**src/rtl/reset_sequencer.sv**
```systemverilog
`default_nettype none
// ============================================================================
// Module      : reset_sequencer
// Description : Owns the CPU reset line. Merges button, qualified DTR and
//               watchdog reset sources, stretches each reset to a minimum
//               width, holds reset while DTR stays high, and records the
//               cause and a saturating count of resets for readback.
// Revision    : 1.0 - initial release
// ============================================================================
module reset_sequencer #(
  parameter int DTR_MIN_CYCLES = 5000000,
  parameter int RST_CYCLES     = 16,
  parameter int WDT_CYCLES     = 25000000
) (
  input  logic       i_clk,
  input  logic       i_rst_n,
  input  logic       i_btn_stb,
  input  logic       i_dtr,
  input  logic       i_wdt_en,
  input  logic       i_wdt_kick,
  output logic       o_cpu_rst,
  output logic [1:0] o_rst_cause,
  output logic [7:0] o_rst_count,
  output logic       o_running
);

  // Counter widths sized to hold their terminal values
  localparam int DTR_W = $clog2(DTR_MIN_CYCLES + 1);
  localparam int RST_W = $clog2(RST_CYCLES + 1);
  localparam int WDT_W = $clog2(WDT_CYCLES + 1);

  localparam logic [DTR_W-1:0] C_DTR_MAX    = DTR_W'(DTR_MIN_CYCLES);
  localparam logic [RST_W-1:0] C_WIDTH_LAST = RST_W'(RST_CYCLES - 1);
  localparam logic [WDT_W-1:0] C_WDT_LAST   = WDT_W'(WDT_CYCLES - 1);

  localparam logic [1:0] C_CAUSE_POR = 2'd0;
  localparam logic [1:0] C_CAUSE_BTN = 2'd1;
  localparam logic [1:0] C_CAUSE_DTR = 2'd2;
  localparam logic [1:0] C_CAUSE_WDT = 2'd3;

  typedef enum logic [1:0] {
    ST_ASSERT = 2'd0,
    ST_HOLD   = 2'd1,
    ST_RUN    = 2'd2
  } state_t;

  state_t           r_state;
  logic [RST_W-1:0] r_width_cnt;
  logic [DTR_W-1:0] r_dtr_cnt;
  logic [WDT_W-1:0] r_wdt_cnt;

  logic       w_dtr_trig;
  logic       w_wdt_expire;
  logic       w_run_trig;
  logic [1:0] w_cause;
  logic [7:0] w_count_next;

  // Trigger qualification and priority encoding (BTN > DTR > WDT)
  always_comb begin
    w_dtr_trig   = (r_dtr_cnt == C_DTR_MAX);
    w_wdt_expire = i_wdt_en && !i_wdt_kick && (r_wdt_cnt == C_WDT_LAST);
    w_run_trig   = (r_state == ST_RUN) && (i_btn_stb || w_dtr_trig || w_wdt_expire);
    if (i_btn_stb) begin
      w_cause = C_CAUSE_BTN;
    end else if (w_dtr_trig) begin
      w_cause = C_CAUSE_DTR;
    end else begin
      w_cause = C_CAUSE_WDT;
    end
    // Reset count saturates rather than wrapping
    w_count_next = (o_rst_count == 8'hFF) ? o_rst_count : (o_rst_count + 8'd1);
  end

  // DTR hold-time qualifier: runs in every state, clears whenever DTR drops
  always_ff @(posedge i_clk or negedge i_rst_n) begin
    if (!i_rst_n) begin
      r_dtr_cnt <= '0;
    end else if (!i_dtr) begin
      r_dtr_cnt <= '0;
    end else if (r_dtr_cnt != C_DTR_MAX) begin
      r_dtr_cnt <= r_dtr_cnt + DTR_W'(1);
    end
  end

  // Watchdog counter: only advances in RUN while enabled and not kicked
  always_ff @(posedge i_clk or negedge i_rst_n) begin
    if (!i_rst_n) begin
      r_wdt_cnt <= '0;
    end else if ((r_state != ST_RUN) || w_run_trig || !i_wdt_en || i_wdt_kick) begin
      r_wdt_cnt <= '0;
    end else begin
      r_wdt_cnt <= r_wdt_cnt + WDT_W'(1);
    end
  end

  // Sequencer FSM with registered reset, status and width counter
  always_ff @(posedge i_clk or negedge i_rst_n) begin
    if (!i_rst_n) begin
      r_state     <= ST_ASSERT;
      r_width_cnt <= '0;
      o_cpu_rst   <= 1'b1;
      o_rst_cause <= C_CAUSE_POR;
      o_rst_count <= 8'd0;
      o_running   <= 1'b0;
    end else begin
      case (r_state)
        ST_ASSERT: begin
          // Triggers are ignored here so the pulse width is never restarted
          o_cpu_rst <= 1'b1;
          o_running <= 1'b0;
          if (r_width_cnt == C_WIDTH_LAST) begin
            r_state     <= ST_HOLD;
            r_width_cnt <= '0;
          end else begin
            r_width_cnt <= r_width_cnt + RST_W'(1);
          end
        end
        ST_HOLD: begin
          if (i_btn_stb) begin
            r_state     <= ST_ASSERT;
            r_width_cnt <= '0;
            o_rst_cause <= C_CAUSE_BTN;
            o_rst_count <= w_count_next;
          end else if (!i_dtr) begin
            r_state   <= ST_RUN;
            o_cpu_rst <= 1'b0;
            o_running <= 1'b1;
          end
        end
        ST_RUN: begin
          if (w_run_trig) begin
            r_state     <= ST_ASSERT;
            r_width_cnt <= '0;
            o_cpu_rst   <= 1'b1;
            o_running   <= 1'b0;
            o_rst_cause <= w_cause;
            o_rst_count <= w_count_next;
          end
        end
        default: begin
          r_state     <= ST_ASSERT;
          r_width_cnt <= '0;
          o_cpu_rst   <= 1'b1;
          o_running   <= 1'b0;
        end
      endcase
    end
  end

endmodule
`default_nettype wire

```
**config.mk**
```make
export PLATFORM = ihp-sg13g2
export DESIGN_NAME = reset_sequencer
export DESIGN_NICKNAME = d
export VERILOG_FILES = /design/src/rtl/reset_sequencer.sv
export SDC_FILE = /design/constraint.sdc
export NUM_CORES = 1
export LEC_CHECK = 0
export CORE_MARGIN = 20
export CORE_UTILIZATION = 41
export DETAILED_ROUTE_END_ITERATION = 8
export DONT_BUFFER_PORTS = 1
export PLACE_DENSITY = 0.69
export REMOVE_ABC_BUFFERS = 1
export SYNTH_ARGS = -nofsm -noshare
export SYNTH_HDL_FRONTEND = slang
export SYNTH_SLANG_ARGS = --single-unit
```
**constraint.sdc**
```tcl
create_clock -name i_clk -period 1.9 [get_ports i_clk]
set_input_delay 0.285 -clock i_clk [delete_from_list [all_inputs] [get_ports i_clk]]
set_output_delay 0.285 -clock i_clk [all_outputs]
set_load 0.1 [all_outputs]
```
Yosys cells after proc, flatten, opt, wreduce, memory -nomap -nowiden
Cells that the tools add are included.
- register bits: 67
- latch bits: 0
- bits in writable memories: 0
- ROM bits: 0
- input bits: 6
- output and inout port bits: 12
- word-level logic and storage cells: 72
- memories: 0
- add/sub/neg operators: 4
- multipliers: 0
- divide/modulo/power cells: 0
- magnitude comparators: 0
- equality and inequality tests: 15
- shifts and indexed selects: 0
- multiplexer cells: 29
- bitwise gates (word level): 0
- reductions and logical operators: 16
- operators by type and width (operator ; number):
    2-to-1 mux 23 bit ; 2
    adder 25 x 1 -> 25 bit (second input constant) ; 1
    equality test 25 bit (second input constant) ; 1
    2-to-1 mux 25 bit ; 1
    2-to-1 mux 8 bit ; 3
    adder 23 x 1 -> 23 bit (second input constant) ; 1
    equality test 23 bit (second input constant) ; 1
    inequality test 23 bit (second input constant) ; 1
    one-hot mux 8 bit (2 select lines) ; 1
    2-to-1 mux 5 bit ; 3
    one-hot mux 5 bit (3 select lines) ; 1
    2-to-1 mux 2 bit ; 7
    inequality test 2 bit (second input constant) ; 6
    AND reduction 3 bit ; 3
    adder 8 x 1 -> 8 bit (second input constant) ; 1
    equality test 8 bit (second input constant) ; 1
    2-to-1 mux 1 bit ; 7
    one-hot mux 2 bit (3 select lines) ; 1
    adder 5 x 1 -> 5 bit (second input constant) ; 1
    equality test 5 x 4 -> 1 bit (second input constant) ; 1
    logical OR 1 bit ; 5
    one-hot mux 1 bit (2 select lines) ; 2
    one-hot mux 2 bit (2 select lines) ; 1
    logical AND 1 bit ; 3
    other kinds (8) ; 9

Longest topological paths before layout
Gate-level depths: netlist of the first run.
- depth after elaboration: 9
- depth in mapped cells: 8

Worst setup path before layout of the first run
OpenSTA, ideal clock, no wires.
- path type: register to register
- from: register o_rst_count[1]
- to: register o_rst_count[6]
- library setup time: 0.126 ns
- arrival time: 1.353 ns
- data required time: 1.774 ns
- path slack: 0.421 ns
- stages on the path, launching flop included: 8
- clock period less this slack: 1.479 ns
- cells stage by stage: dfrbpq_1 > and3_1 > and2_1 > and3_1 > buf_1 > o21ai_1 > a21oi_1 > mux2_1
- longest elaborated chain between the ends: 4
- elaborated cells on any way between the ends: 6
- RTL lines (item ; RTL line ; text):
    from (decl) ; 23 ; output logic [7:0] o_rst_count,
    from (signal assigned) ; 123 ; o_rst_count <= w_count_next;
    from (signal assigned) ; 137 ; o_rst_count <= w_count_next;
    adder 8 x 1 -> 8 bit / equality test 8 bit (equally long branches) ; 71 ; w_count_next = (o_rst_count == 8'hFF) ? o_rst_count : (o_rst_count + 8'd1);
    2-to-1 mux 8 bit (*) ; 71 ;
    2-to-1 mux 8 bit (on tied branches) ; 131, 119 ;
    one-hot mux 8 bit (2 select lines) (*) ; 106 ; case (r_state)
Every way passes the cells marked *; elsewhere a longest branch is shown, timed or not. The select of a mux whose other input is x is not followed.
A chain may end at the register's enable or synchronous reset.

Final worst setup path of the first run
- from: register r_dtr_cnt[1]
- to: register r_dtr_cnt[22]
- longest elaborated chain between the ends: 3
- elaborated cells on any way between the ends: 5
- RTL lines (item ; RTL line ; text):
    from (decl) ; 49 ; logic [DTR_W-1:0] r_dtr_cnt;
    from (signal assigned) ; 81 ; r_dtr_cnt <= r_dtr_cnt + DTR_W'(1);
    adder 23 x 1 -> 23 bit ; 81 ;
    2-to-1 mux 23 bit ; 80 ; end else if (r_dtr_cnt != C_DTR_MAX) begin
    2-to-1 mux 23 bit ; 78 ; end else if (!i_dtr) begin
Several ways; a longest one is shown, not always the timed one. The select of a mux whose other input is x is not followed.

==> impl_summary.log, run 1 <==
[metrics] flop and latch count out of synthesis: 67
[metrics] power share of the clock group: 0.284
[metrics] cell accounting for the most synthesized area: dfrbpq_1
[metrics] number of CTS-inserted buffers: 17
[metrics] cell-by-cell listing of the critical path: and4_1, nand4_1, nor4_2, nand3_1, or2_1, a21oi_1
[metrics] overall via count from detail_route: 2,445
[metrics] share of the clock period used by the worst path: 0.819
[metrics] highest-delay cell along the critical path: nand4_1
[metrics] worst-path fanout max: 6
[metrics] die outline width: 164 um
[metrics] number of pins exceeding their max-slew limit in the final report: 0
[metrics] Critical Path End Type: register
[metrics] Final Hold Fails: 0
[metrics] post-synth design cell area: 6280 sq um
[metrics] share of cells above drive strength 1: 0.115
[metrics] Int Pwr: 2860 uW
[metrics] max-fanout violation count: 1
[metrics] Worst Setup Start Kind: register
[metrics] placeable core area: 14,900 sq um
[metrics] number of I/O port buffers: 0
[metrics] setup slack at placement: 0.352 ns
[metrics] Via density: 6.11
[metrics] power share of the sequential group: 0.590
[metrics] number of failing setup endpoints in the final timing report: 0
[metrics] RSZ-0062 raised after global routing: no
[metrics] Required @ worst endpoint: 2.10 ns
[metrics] DR iter-0 viols: 61
[metrics] Total Die Area: 26,800 sq um
[metrics] number of stages on the worst hold path: 1
[metrics] Period minus WS final: 1.56 ns
[metrics] Pwr Total: 3700 uW
[metrics] Layout Skew: 0.00773 ns
[metrics] violated checks: max-fanout violations
[metrics] total global-route track usage: 0.0466
[metrics] switching power of the nets: 840 uW
[metrics] clock tree buffer depth: 2
[metrics] number of cell instances on the worst register-to-register path: 6
[metrics] initial core utilization: 0.421
[metrics] antenna fix cells: 0
[metrics] hold slack final: 0.0341 ns
[metrics] worst path arrival time: 1.76 ns
[metrics] global route overflow: 0
[metrics] final sum of negative setup slack: 0 ns
[metrics] category of the most critical setup path: reg -> reg
[metrics] global-route wire length before repair: 14.3 mm
[metrics] Tightest Hold Check Type: in -> reg
[metrics] VDD IR-drop max: 8.30 mV
[metrics] Metal2 Wirelength: 4.76 mm
[metrics] tap cell instance count: 0
[metrics] detailed-routed wire length on Metal3: 3.82 mm
[metrics] outcome: finished, violations left
[metrics] # DRC: 0
[metrics] Mean Syn Cell Area: 17.3 sq um
[metrics] CTS Hold Bufs: 0
[metrics] die height: 164 um
[metrics] number of cells produced by synthesis: 363
[metrics] number of max-cap violations: 0
[metrics] headroom to the max-slew limit: 0.807
[metrics] CTS clock-pin slew for the worst setup and hold paths: 0.03 ns
[metrics] root buf cell: buf_4
[metrics] post-detailed-route wirelength per cell: 21.7 um
[metrics] maximum clock frequency: 0.643 GHz
[metrics] HPWL reported at the end of detailed placement: 6.14 mm
[metrics] IO Pins: 18
[metrics] DRT Wirelength: 8.70 mm
[metrics] DR pass1 iterations: 4
[metrics] sequential share of the synthesized area: 0.523
[metrics] top area cells in the synthesized netlist: dfrbpq_1 52%, xnor2_1 5.8%, xor2_1 5.8%
[metrics] area fraction of the dominant cell type after synthesis: 0.523
[metrics] largest net degree at the start of global routing: 68
[metrics] Area Growth Syn to Fin: 7.46%
[metrics] # fillers: 849
[metrics] post-CTS resize count: 0
[metrics] Net Sw Frac: 0.227
[metrics] Cell Pwr Density: 548 nW/um^2
[metrics] cell area after layout: 6740 sq um
[metrics] net count reported at finish: 395
[metrics] clock insertion delay at the later pin of the skew report: 0.33 ns
[metrics] count of clock tree sinks: 67
[metrics] clock tree from TritonCTS: done
[metrics] number of H-tree levels: 4
[metrics] number of buffers added for setup after CTS: 0
[metrics] vias in the first global route: 2,435
[metrics] antenna violations before repair: 0
[metrics] transition time of the tightest slew-check pin: 0.484 ns
[metrics] post-synthesis cell type count: 33
[metrics] final worst slack: 0.344 ns
[metrics] Final GP Congestion: 0.471
[metrics] YS warnings: 1
[metrics] multi-input combinational cell area: 2790 sq um
[metrics] storage element area: 3280 sq um
[metrics] post-placement cell area: 6280 sq um
[metrics] CP max stage delay: 0.34 ns
[metrics] combinational fraction of design power: 0.126
[metrics] Metal4 Routed Length: 125 um
[metrics] leakage power figure: 0.548 uW
[metrics] row cnt: 32
[metrics] final antenna-violating net count: 0
## sequential cells by signal, summed over array words and instances, names as in the netlist
signal,flops
r_state,2
o_rst_count,8
r_dtr_cnt,23
r_width_cnt,5
o_rst_cause,2
r_wdt_cnt,25
o_running,1
o_cpu_rst,1
## layout make-up
class / instances / share of cell area
Timing Repair Buffer: 17 / 0.0186
Clock buffer: 17 / 0.0581
Inverter: 16 / 0.0129
Sequential cell: 67 / 0.487
Multi-Input combinational cell: 270 / 0.413
Clock inverter: 13 / 0.0105
## cells in the mapped netlist (all sizes together)
master	n
nor4	6
nand3	14
a21o	1
nand2	37
nor3	9
and3	4
and2	13
a21oi	10
nand4	13
a221oi	4
or3	2
or4	1
and4	5
o21ai	18
buf	10
xnor2	25
inv	16
dfrbpq	67
a22oi	4
or2	4
nor2b	7
xor2	25
nor2	63
nand2b	4
mux2	1
## metrics by stage
| step | util | instances |
|---|---|---|
| 6_report | 0.452 | 400 |
| 5_1_grt | 0.452 | 400 |
| 4_1_cts | 0.452 | 400 |
| 3_5_place_dp | 0.421 | 370 |
| 3_3_place_gp | 0.421 | 370 |
| 2_1_floorplan | - | 353 |
## final timing paths
check                      slack, ns                  startpoint                          to
max reg2reg                     0.34    r_dtr_cnt[1]$_DFFE_PN0P_   r_dtr_cnt[22]$_DFFE_PN0P_
min in group asynchronous       0.05                     i_rst_n      r_wdt_cnt[9]$_DFF_PN0_
max                             0.34    r_dtr_cnt[1]$_DFFE_PN0P_   r_dtr_cnt[22]$_DFFE_PN0P_
max in group asynchronous       1.80                     i_rst_n    r_dtr_cnt[4]$_DFFE_PN0P_
min                             0.03                       i_dtr   r_dtr_cnt[14]$_DFFE_PN0P_
min reg2reg                     0.28  r_width_cnt[4]$_DFFE_PN0P_  r_width_cnt[4]$_DFFE_PN0P_
## cells in the final DEF (no fill, tap or decap), drive strengths merged
master  netlist  final
nand2        37     37
and2         13     13
dfrbpq       67     67
or3           2      2
nor2         63     63
nand3        14     14
and3          4      4
nor4          6      6
nand2b        4      4
inv          16     29
or4           1      1
and4          5      5
mux2          1      1
a221oi        4      4
a21oi        10     10
xnor2        25     25
or2           4      4
nor3          9      9
nor2b         7      7
xor2         25     25
o21ai        18     18
buf          10     34
a21o          1      1
nand4        13     13
a22oi         4      4
## layer usage
layer / global-route usage / share of wire / up-vias
Metal1: - / - / 1334
Metal2: 0.115 / 0.55 / 1080
Metal3: 0.0759 / 0.44 / 31
Metal4: 0 / 0.014 / 0
Metal5: 0 / 0 / -
## cells by family after synthesis
| group | count (synthesis) | synth area share |
|---|---|---|
| compound gates | 37 | 0.0587 |
| mux | 1 | 0.00289 |
| simple gates | 182 | 0.267 |
| buf+inv | 26 | 0.0330 |
| flops | 67 | 0.523 |
| xor+xnor | 50 | 0.116 |
## critical path, delay by kind of cell (launching register included)
kind,cells,cell delay (ns)
DFF,1,0.23
AOI/OAI and AO/OA,1,0.07
and+or+nand+nor,5,1.14
## power groups by stage
stage	Sequential (uW)	Clock (uW)	Combinational, uW
floorplan	2380	0	192
global placement	2200	0	460
detailed placement	2200	0	465
CTS	2180	1070	468
global route	2190	1130	501
finish	2180	1050	466
No activity file was read; power rests on OpenSTA's default activity.
==> inputs of run 2 (changes only) <==
Clock period 1.9 ns to 1.5 ns, I/O delays scaled along.
==> run 2 against run 1 <==
The run ends with negative hold slack, max-fanout violations unresolved. Die area unchanged. Clock power up 28%. Flip-flop and latch count unchanged. Combinational power rose by 44%. Utilization is 2.0 points higher. Highest routed layer unchanged.
==> impl_summary.log, run 2 (synthesized netlist as in run 1, its figures left out) <==
[metrics] CTS clock-pin slew for the worst setup and hold paths: 0.03 ns
[metrics] Tightest Hold Check Type: in -> async
[metrics] total global-route track usage: 0.0502
[metrics] number of I/O port buffers: 0
[metrics] Via density: 6.13
[metrics] net count reported at finish: 421
[metrics] Critical Path End Type: register
[metrics] RSZ-0062 raised after global routing: yes
[metrics] combinational fraction of design power: 0.142
[metrics] Period minus WS final: 1.39 ns
[metrics] worst path arrival time: 1.59 ns
[metrics] commonest non-fill, non-tap cell in the layout: dfrbpq_1
[metrics] clock tree from TritonCTS: done
[metrics] power share of the sequential group: 0.575
[metrics] initial core utilization: 0.421
[metrics] # fillers: 853
[metrics] DRT Wirelength: 9.42 mm
[metrics] Worst Setup Start Kind: register
[metrics] Final Hold Fails: 2
[metrics] die outline width: 164 um
[metrics] Layout Skew: 0.00347 ns
[metrics] antenna fix cells: 0
[metrics] die height: 164 um
[metrics] post-placement cell area: 6360 sq um
[metrics] final antenna-violating net count: 0
[metrics] switching power of the nets: 1100 uW
[metrics] DR pass1 iterations: 4
[metrics] violated checks: negative hold slack, max-fanout violations
[metrics] power share of the clock group: 0.283
[metrics] number of pins exceeding their max-slew limit in the final report: 0
[metrics] row cnt: 32
[metrics] headroom to the max-slew limit: 0.807
[metrics] transition time of the tightest slew-check pin: 0.484 ns
[metrics] VDD IR-drop max: 12.2 mV
[metrics] Final GP Congestion: 0.471
[metrics] number of failing setup endpoints in the final timing report: 0
[metrics] placeable core area: 14,900 sq um
[metrics] Int Pwr: 3640 uW
[metrics] final core utilization: 0.472
[metrics] share of cells above drive strength 1: 0.134
[metrics] leading cell types in the layout, fill and taps excluded: 67 x dfrbpq_1, 43 x nor2_1, 36 x nand2_1
[metrics] DP Cell Count: 380
[metrics] count of clock tree sinks: 67
[metrics] max-fanout violation count: 2
[metrics] cell area after layout: 7040 sq um
[metrics] number of cell instances on the worst register-to-register path: 7
[metrics] Pwr Total: 4740 uW
[metrics] number of H-tree levels: 4
[metrics] global route overflow: 0
[metrics] maximum clock frequency: 0.717 GHz
[metrics] number of flip-flops in the largest register: 25
[metrics] hold slack final: -0.00211 ns
[metrics] leakage power figure: 0.530 uW
[metrics] vias in the first global route: 2,626
[metrics] Area Growth Syn to Fin: 12.1%
[metrics] post-detailed-route wirelength per cell: 22.1 um
[metrics] number of CTS-inserted buffers: 17
[metrics] Required @ worst endpoint: 1.70 ns
[metrics] overall via count from detail_route: 2,610
[metrics] clock tree buffer depth: 2
[metrics] outcome: finished, violations left
[metrics] HPWL reported at the end of detailed placement: 6.54 mm
[metrics] minimum setup slack among reg-to-reg paths: 0.11 ns
[metrics] largest net degree at the start of global routing: 67
[metrics] # DRC: 0
[metrics] Cell Pwr Density: 673 nW/um^2
[metrics] Total Die Area: 26,800 sq um
[metrics] clock insertion delay at the later pin of the skew report: 0.33 ns
[metrics] tap cell instance count: 0
[metrics] antenna violations before repair: 0
[metrics] worst-path fanout max: 6
[metrics] share of the clock period used by the worst path: 0.930
[metrics] largest reg by FF count: r_wdt_cnt
[metrics] global-route wire length before repair: 15.3 mm
[metrics] DR iter-0 viols: 94
[metrics] leading registers by flop count: r_wdt_cnt (25), r_dtr_cnt (23), o_rst_count (8)
[metrics] Net Sw Frac: 0.232
[metrics] root buf cell: buf_4
[metrics] IO Pins: 18
[metrics] category of the most critical setup path: reg -> reg
[metrics] non-filler instance count after layout: 426
[metrics] number of max-cap violations: 0
==> run 2: per-stage QoR <==
step / setup WS, ns / TNS [ns]
6_report: 0.106 / 0
5_1_grt: -0.0261 / -0.0261
4_1_cts: 0.00201 / 0
3_5_place_dp: -0.0632 / -0.214
3_3_place_gp: -0.102 / -0.413
2_1_floorplan: -0.00857 / -0.0428
==> run 2: path summary, 6_finish.rpt <==
path                                       startpoint                         end
min in group i_clk                          i_btn_stb  o_rst_cause[0]$_DFFE_PN0P_
setup / recovery               r_wdt_cnt[2]$_DFF_PN0_  o_rst_count[2]$_DFFE_PN0P_
setup reg to reg               r_wdt_cnt[2]$_DFF_PN0_  o_rst_count[2]$_DFFE_PN0P_
max in group asynchronous                     i_rst_n     r_wdt_cnt[14]$_DFF_PN0_
hold reg to reg            r_width_cnt[4]$_DFFE_PN0P_  r_width_cnt[4]$_DFFE_PN0P_
hold / removal                                i_rst_n      r_wdt_cnt[1]$_DFF_PN0_
==> run 2: power groups by stage <==
stage                     Combinational, uW  Clock, uW  Sequential [uW]
after detailed placement                653          0             2750
after CTS                               661       1370             2720
after global routing                    721       1450             2740
final                                   672       1340             2720
after floorplan                         244          0             3020
after global placement                  641          0             2740
==> run 2: layout make-up <==
class / instances / area (sq um) / area share
flip-flops and latches: 67 / 3280 / 0.466
multi-input cells: 270 / 2820 / 0.400
clock buffers: 17 / 392 / 0.0557
repair buffers: 43 / 386 / 0.0549
inverters: 16 / 87.1 / 0.0124
clock inverters: 13 / 70.8 / 0.0101
==> run 2: per-layer routing <==
metal | up-vias | GRT usage | wire (um)
Metal3 | 53 | 0.0803 | 4040
Metal1 | 1389 | - | -
Metal4 | 0 | 0 | 202
Metal2 | 1168 | 0.126 | 5180
Metal5 | - | 0 | 0
==> run 2: worst max-delay path, stage by stage, from the launching register on <==
cell and delay [ns]:
dfrbpq_1 0.20, and4_2 0.24, and2_2 0.14, and4_2 0.21, o21ai_1 0.07, buf_4 0.10, a221oi_1 0.17, xor2_1 0.13
==> run 2: repair_timing <==
item	4_1_cts	5_1_grt
setup endpoints to repair	8	20
hold buffers	3	3
setup buffers	0	10
hold endpoints to repair	3	4
pin swaps	0	9
gates resized for setup	1	3
==> inputs of run 3 (changes only) <==
--- a/config.mk
+++ b/config.mk
@@ -10,5 +10,5 @@
 export DETAILED_ROUTE_END_ITERATION = 8
 export DONT_BUFFER_PORTS = 1
-export PLACE_DENSITY = 0.69
+export PLACE_DENSITY_LB_ADDON = 0.05
 export REMOVE_ABC_BUFFERS = 1
 export SYNTH_ARGS = -nofsm -noshare
==> constraint.sdc (replaced) <==
create_clock -name i_clk -period 1.5 [get_ports i_clk]
set_input_delay 0.3 -clock i_clk [delete_from_list [all_inputs] [get_ports i_clk]]
set_output_delay 0.3 -clock i_clk [all_outputs]
set_load 0.1 [all_outputs]
==> run 3 against run 2 <==
The flow finishes with violations (max-fanout violations). Power fell by 0.38%. Largest power group unchanged. Clock-buffer cell count did not move. Flip-flop and latch count did not move. Largest cell class unchanged. Sequential share of layout area rose by 0.97 points. Critical endpoint is now o_rst_count[6]$_DFFE_PN0P_. Combinational power fell by 12%. Clock power barely moved. Highest routed layer is now Metal5.
==> impl_summary.log, run 3 (synthesized netlist as in run 1, its figures left out) <==
[metrics] outcome: finished, violations left
[metrics] violated checks: max-fanout violations
[metrics] Net Sw Frac: 0.232
[metrics] final antenna-violating net count: 0
[metrics] capturing point of the worst reg2reg path: o_rst_count[6]$_DFFE_PN0P_
[metrics] max-fanout violation count: 1
[metrics] number of cell instances on the worst register-to-register path: 6
[metrics] Critical Path End Type: register
[metrics] clock insertion delay at the later pin of the skew report: 0.33 ns
[metrics] Layout Skew: 0.00433 ns
[metrics] combined buffer and inverter count along the critical path: 0
[metrics] # fillers: 901
[metrics] commonest non-fill, non-tap cell in the layout: dfrbpq_1
[metrics] tap cell instance count: 0
[metrics] share of cells above drive strength 1: 0.125
[metrics] count of clock tree sinks: 67
[metrics] leading registers by flop count: r_wdt_cnt (25), r_dtr_cnt (23), o_rst_count (8)
[metrics] vias in the first global route: 2,642
[metrics] largest net degree at the start of global routing: 68
[metrics] worst path arrival time: 1.65 ns
[metrics] root buf cell: buf_4
[metrics] switching power of the nets: 1090 uW
[metrics] Metal4 Routed Length: 44 um
[metrics] # DRC: 0
[metrics] number of I/O port buffers: 0
[metrics] number of failing setup endpoints in the final timing report: 0
[metrics] detailed-routed wire length on Metal3: 4.16 mm
[metrics] largest reg by FF count: r_wdt_cnt
[metrics] transition time of the tightest slew-check pin: 0.474 ns
[metrics] DRT Wirelength: 9.51 mm
[metrics] antenna fix cells: 0
[metrics] maximum clock frequency: 0.695 GHz
[metrics] RSZ-0062 raised after global routing: yes
[metrics] top cell family by delay on the critical path: simple AND/OR/NAND/NOR gates
[metrics] post-detailed-route wirelength per cell: 22.9 um
[metrics] leakage power figure: 0.526 uW
[metrics] minimum setup slack among reg-to-reg paths: 0.06 ns
[metrics] number of pins exceeding their max-slew limit in the final report: 0
[metrics] source of the worst hold timing path: i_dtr
[metrics] power share of the clock group: 0.289
[metrics] IO Pins: 18
[metrics] Worst Setup Start Kind: register
[metrics] clock tree from TritonCTS: done
[metrics] global route overflow: 0
[metrics] Int Pwr: 3620 uW
[metrics] CP max stage delay: 0.25 ns
[metrics] cell-by-cell listing of the critical path: and4_1, and2_2, and4_2, o21ai_1, a21oi_1, mux2_1
[metrics] Final GP Congestion: 0.468
[metrics] total global-route track usage: 0.0522
[metrics] highest-delay cell along the critical path: and4_1
[metrics] DR pass1 iterations: 4
[metrics] share of the clock period used by the worst path: 0.959
[metrics] CTS clock-pin slew for the worst setup and hold paths: 0.03 ns
[metrics] final core utilization: 0.462
[metrics] category of the most critical setup path: reg -> reg
[metrics] Total Die Area: 26,800 sq um
[metrics] Pwr Total: 4720 uW
[metrics] number of H-tree levels: 4
[metrics] antenna violations before repair: 0
[metrics] VDD IR-drop max: 14.6 mV
[metrics] Period minus WS final: 1.44 ns
[metrics] Area Growth Syn to Fin: 9.83%
[metrics] global-route wire length before repair: 15.8 mm
[metrics] Metal2 Wirelength: 5.29 mm
[metrics] net count reported at finish: 410
[metrics] die outline width: 164 um
[metrics] Final Hold Fails: 0
[metrics] worst-path fanout max: 6
[metrics] Via density: 6.12
[metrics] placeable core area: 14,900 sq um
[metrics] power share of the sequential group: 0.585
[metrics] DR iter-0 viols: 99
[metrics] leading cell types in the layout, fill and taps excluded: 67 x dfrbpq_1, 43 x nor2_1, 36 x nand2_1
[metrics] number of CTS-inserted buffers: 17
[metrics] overall via count from detail_route: 2,540
[metrics] Cell Pwr Density: 684 nW/um^2
[metrics] count of cell instances traversed by the critical path: 6
[metrics] number of flip-flops in the largest register: 25
[metrics] combinational fraction of design power: 0.126
[metrics] row cnt: 32
[metrics] number of stages on the worst hold path: 1
[metrics] destination of the worst hold path: r_dtr_cnt[14]$_DFFE_PN0P_
[metrics] HPWL reported at the end of detailed placement: 6.52 mm
[metrics] headroom to the max-slew limit: 0.811
[metrics] number of max-cap violations: 0
[metrics] die height: 164 um
[metrics] Required @ worst endpoint: 1.71 ns
[metrics] clock tree buffer depth: 2
[metrics] initial core utilization: 0.421
[metrics] start of the worst register-to-register path: r_wdt_cnt[2]$_DFF_PN0_
[metrics] Tightest Hold Check Type: in -> reg
==> run 3: metal layers <==
layer,track usage,share of wire
Metal5,0,0.00095
Metal4,0,0.0046
Metal3,0.0829,0.44
Metal2,0.132,0.56
==> run 3: repair_timing <==
action	4_1_cts	5_1_grt
setup buffers	0	3
hold buffers	0	0
endpoints found under the setup margin	0	14
resized for setup	0	2
==> run 3: layout make-up <==
class / count / area [sq um] / area share
Clock inverter: 13 / 70.8 / 0.0103
Inverter: 16 / 87.1 / 0.0126
Multi-Input combinational cell: 270 / 2810 / 0.407
Timing Repair Buffer: 32 / 252 / 0.0366
Sequential cell: 67 / 3280 / 0.476
Clock buffer: 17 / 392 / 0.0569
==> run 3: worst max path at each step <==
stage	start	end	slack, ns
after floorplan	i_wdt_en	r_wdt_cnt[1]$_DFF_PN0_	-0.01
after global placement	r_wdt_cnt[14]$_DFF_PN0_	o_rst_count[6]$_DFFE_PN0P_	0.07
after detailed placement	r_wdt_cnt[2]$_DFF_PN0_	o_rst_count[6]$_DFFE_PN0P_	0.04
after CTS	r_wdt_cnt[2]$_DFF_PN0_	o_rst_count[6]$_DFFE_PN0P_	0.04
after global routing	r_wdt_cnt[2]$_DFF_PN0_	o_rst_count[6]$_DFFE_PN0P_	-0.04
final	r_wdt_cnt[2]$_DFF_PN0_	o_rst_count[6]$_DFFE_PN0P_	0.06
==> run 3: metrics by stage <==
step / hold WS [ns] / cell area, sq um / setup TNS (ns) / cells / setup slack (ns)
finish: 0.0567 / 6890 / 0 / 415 / 0.0618
global route: 0.0378 / 6890 / -0.0409 / 415 / -0.0409
CTS: 0.0501 / 6850 / 0 / 412 / 0.0401
detailed placement: 0.273 / 6380 / 0 / 382 / 0.0417
global placement: 0.280 / 6380 / 0 / 382 / 0.0651
floorplan: 0.252 / 6160 / -0.0788 / 353 / -0.0119
==> run 3: power by group through the flow <==
stage	Sequential, uW	Clock, uW	Combinational, uW
global route	2770	1480	644
finish	2760	1360	593
global placement	2780	0	593
detailed placement	2790	0	595
CTS	2760	1400	599
floorplan	3020	0	244
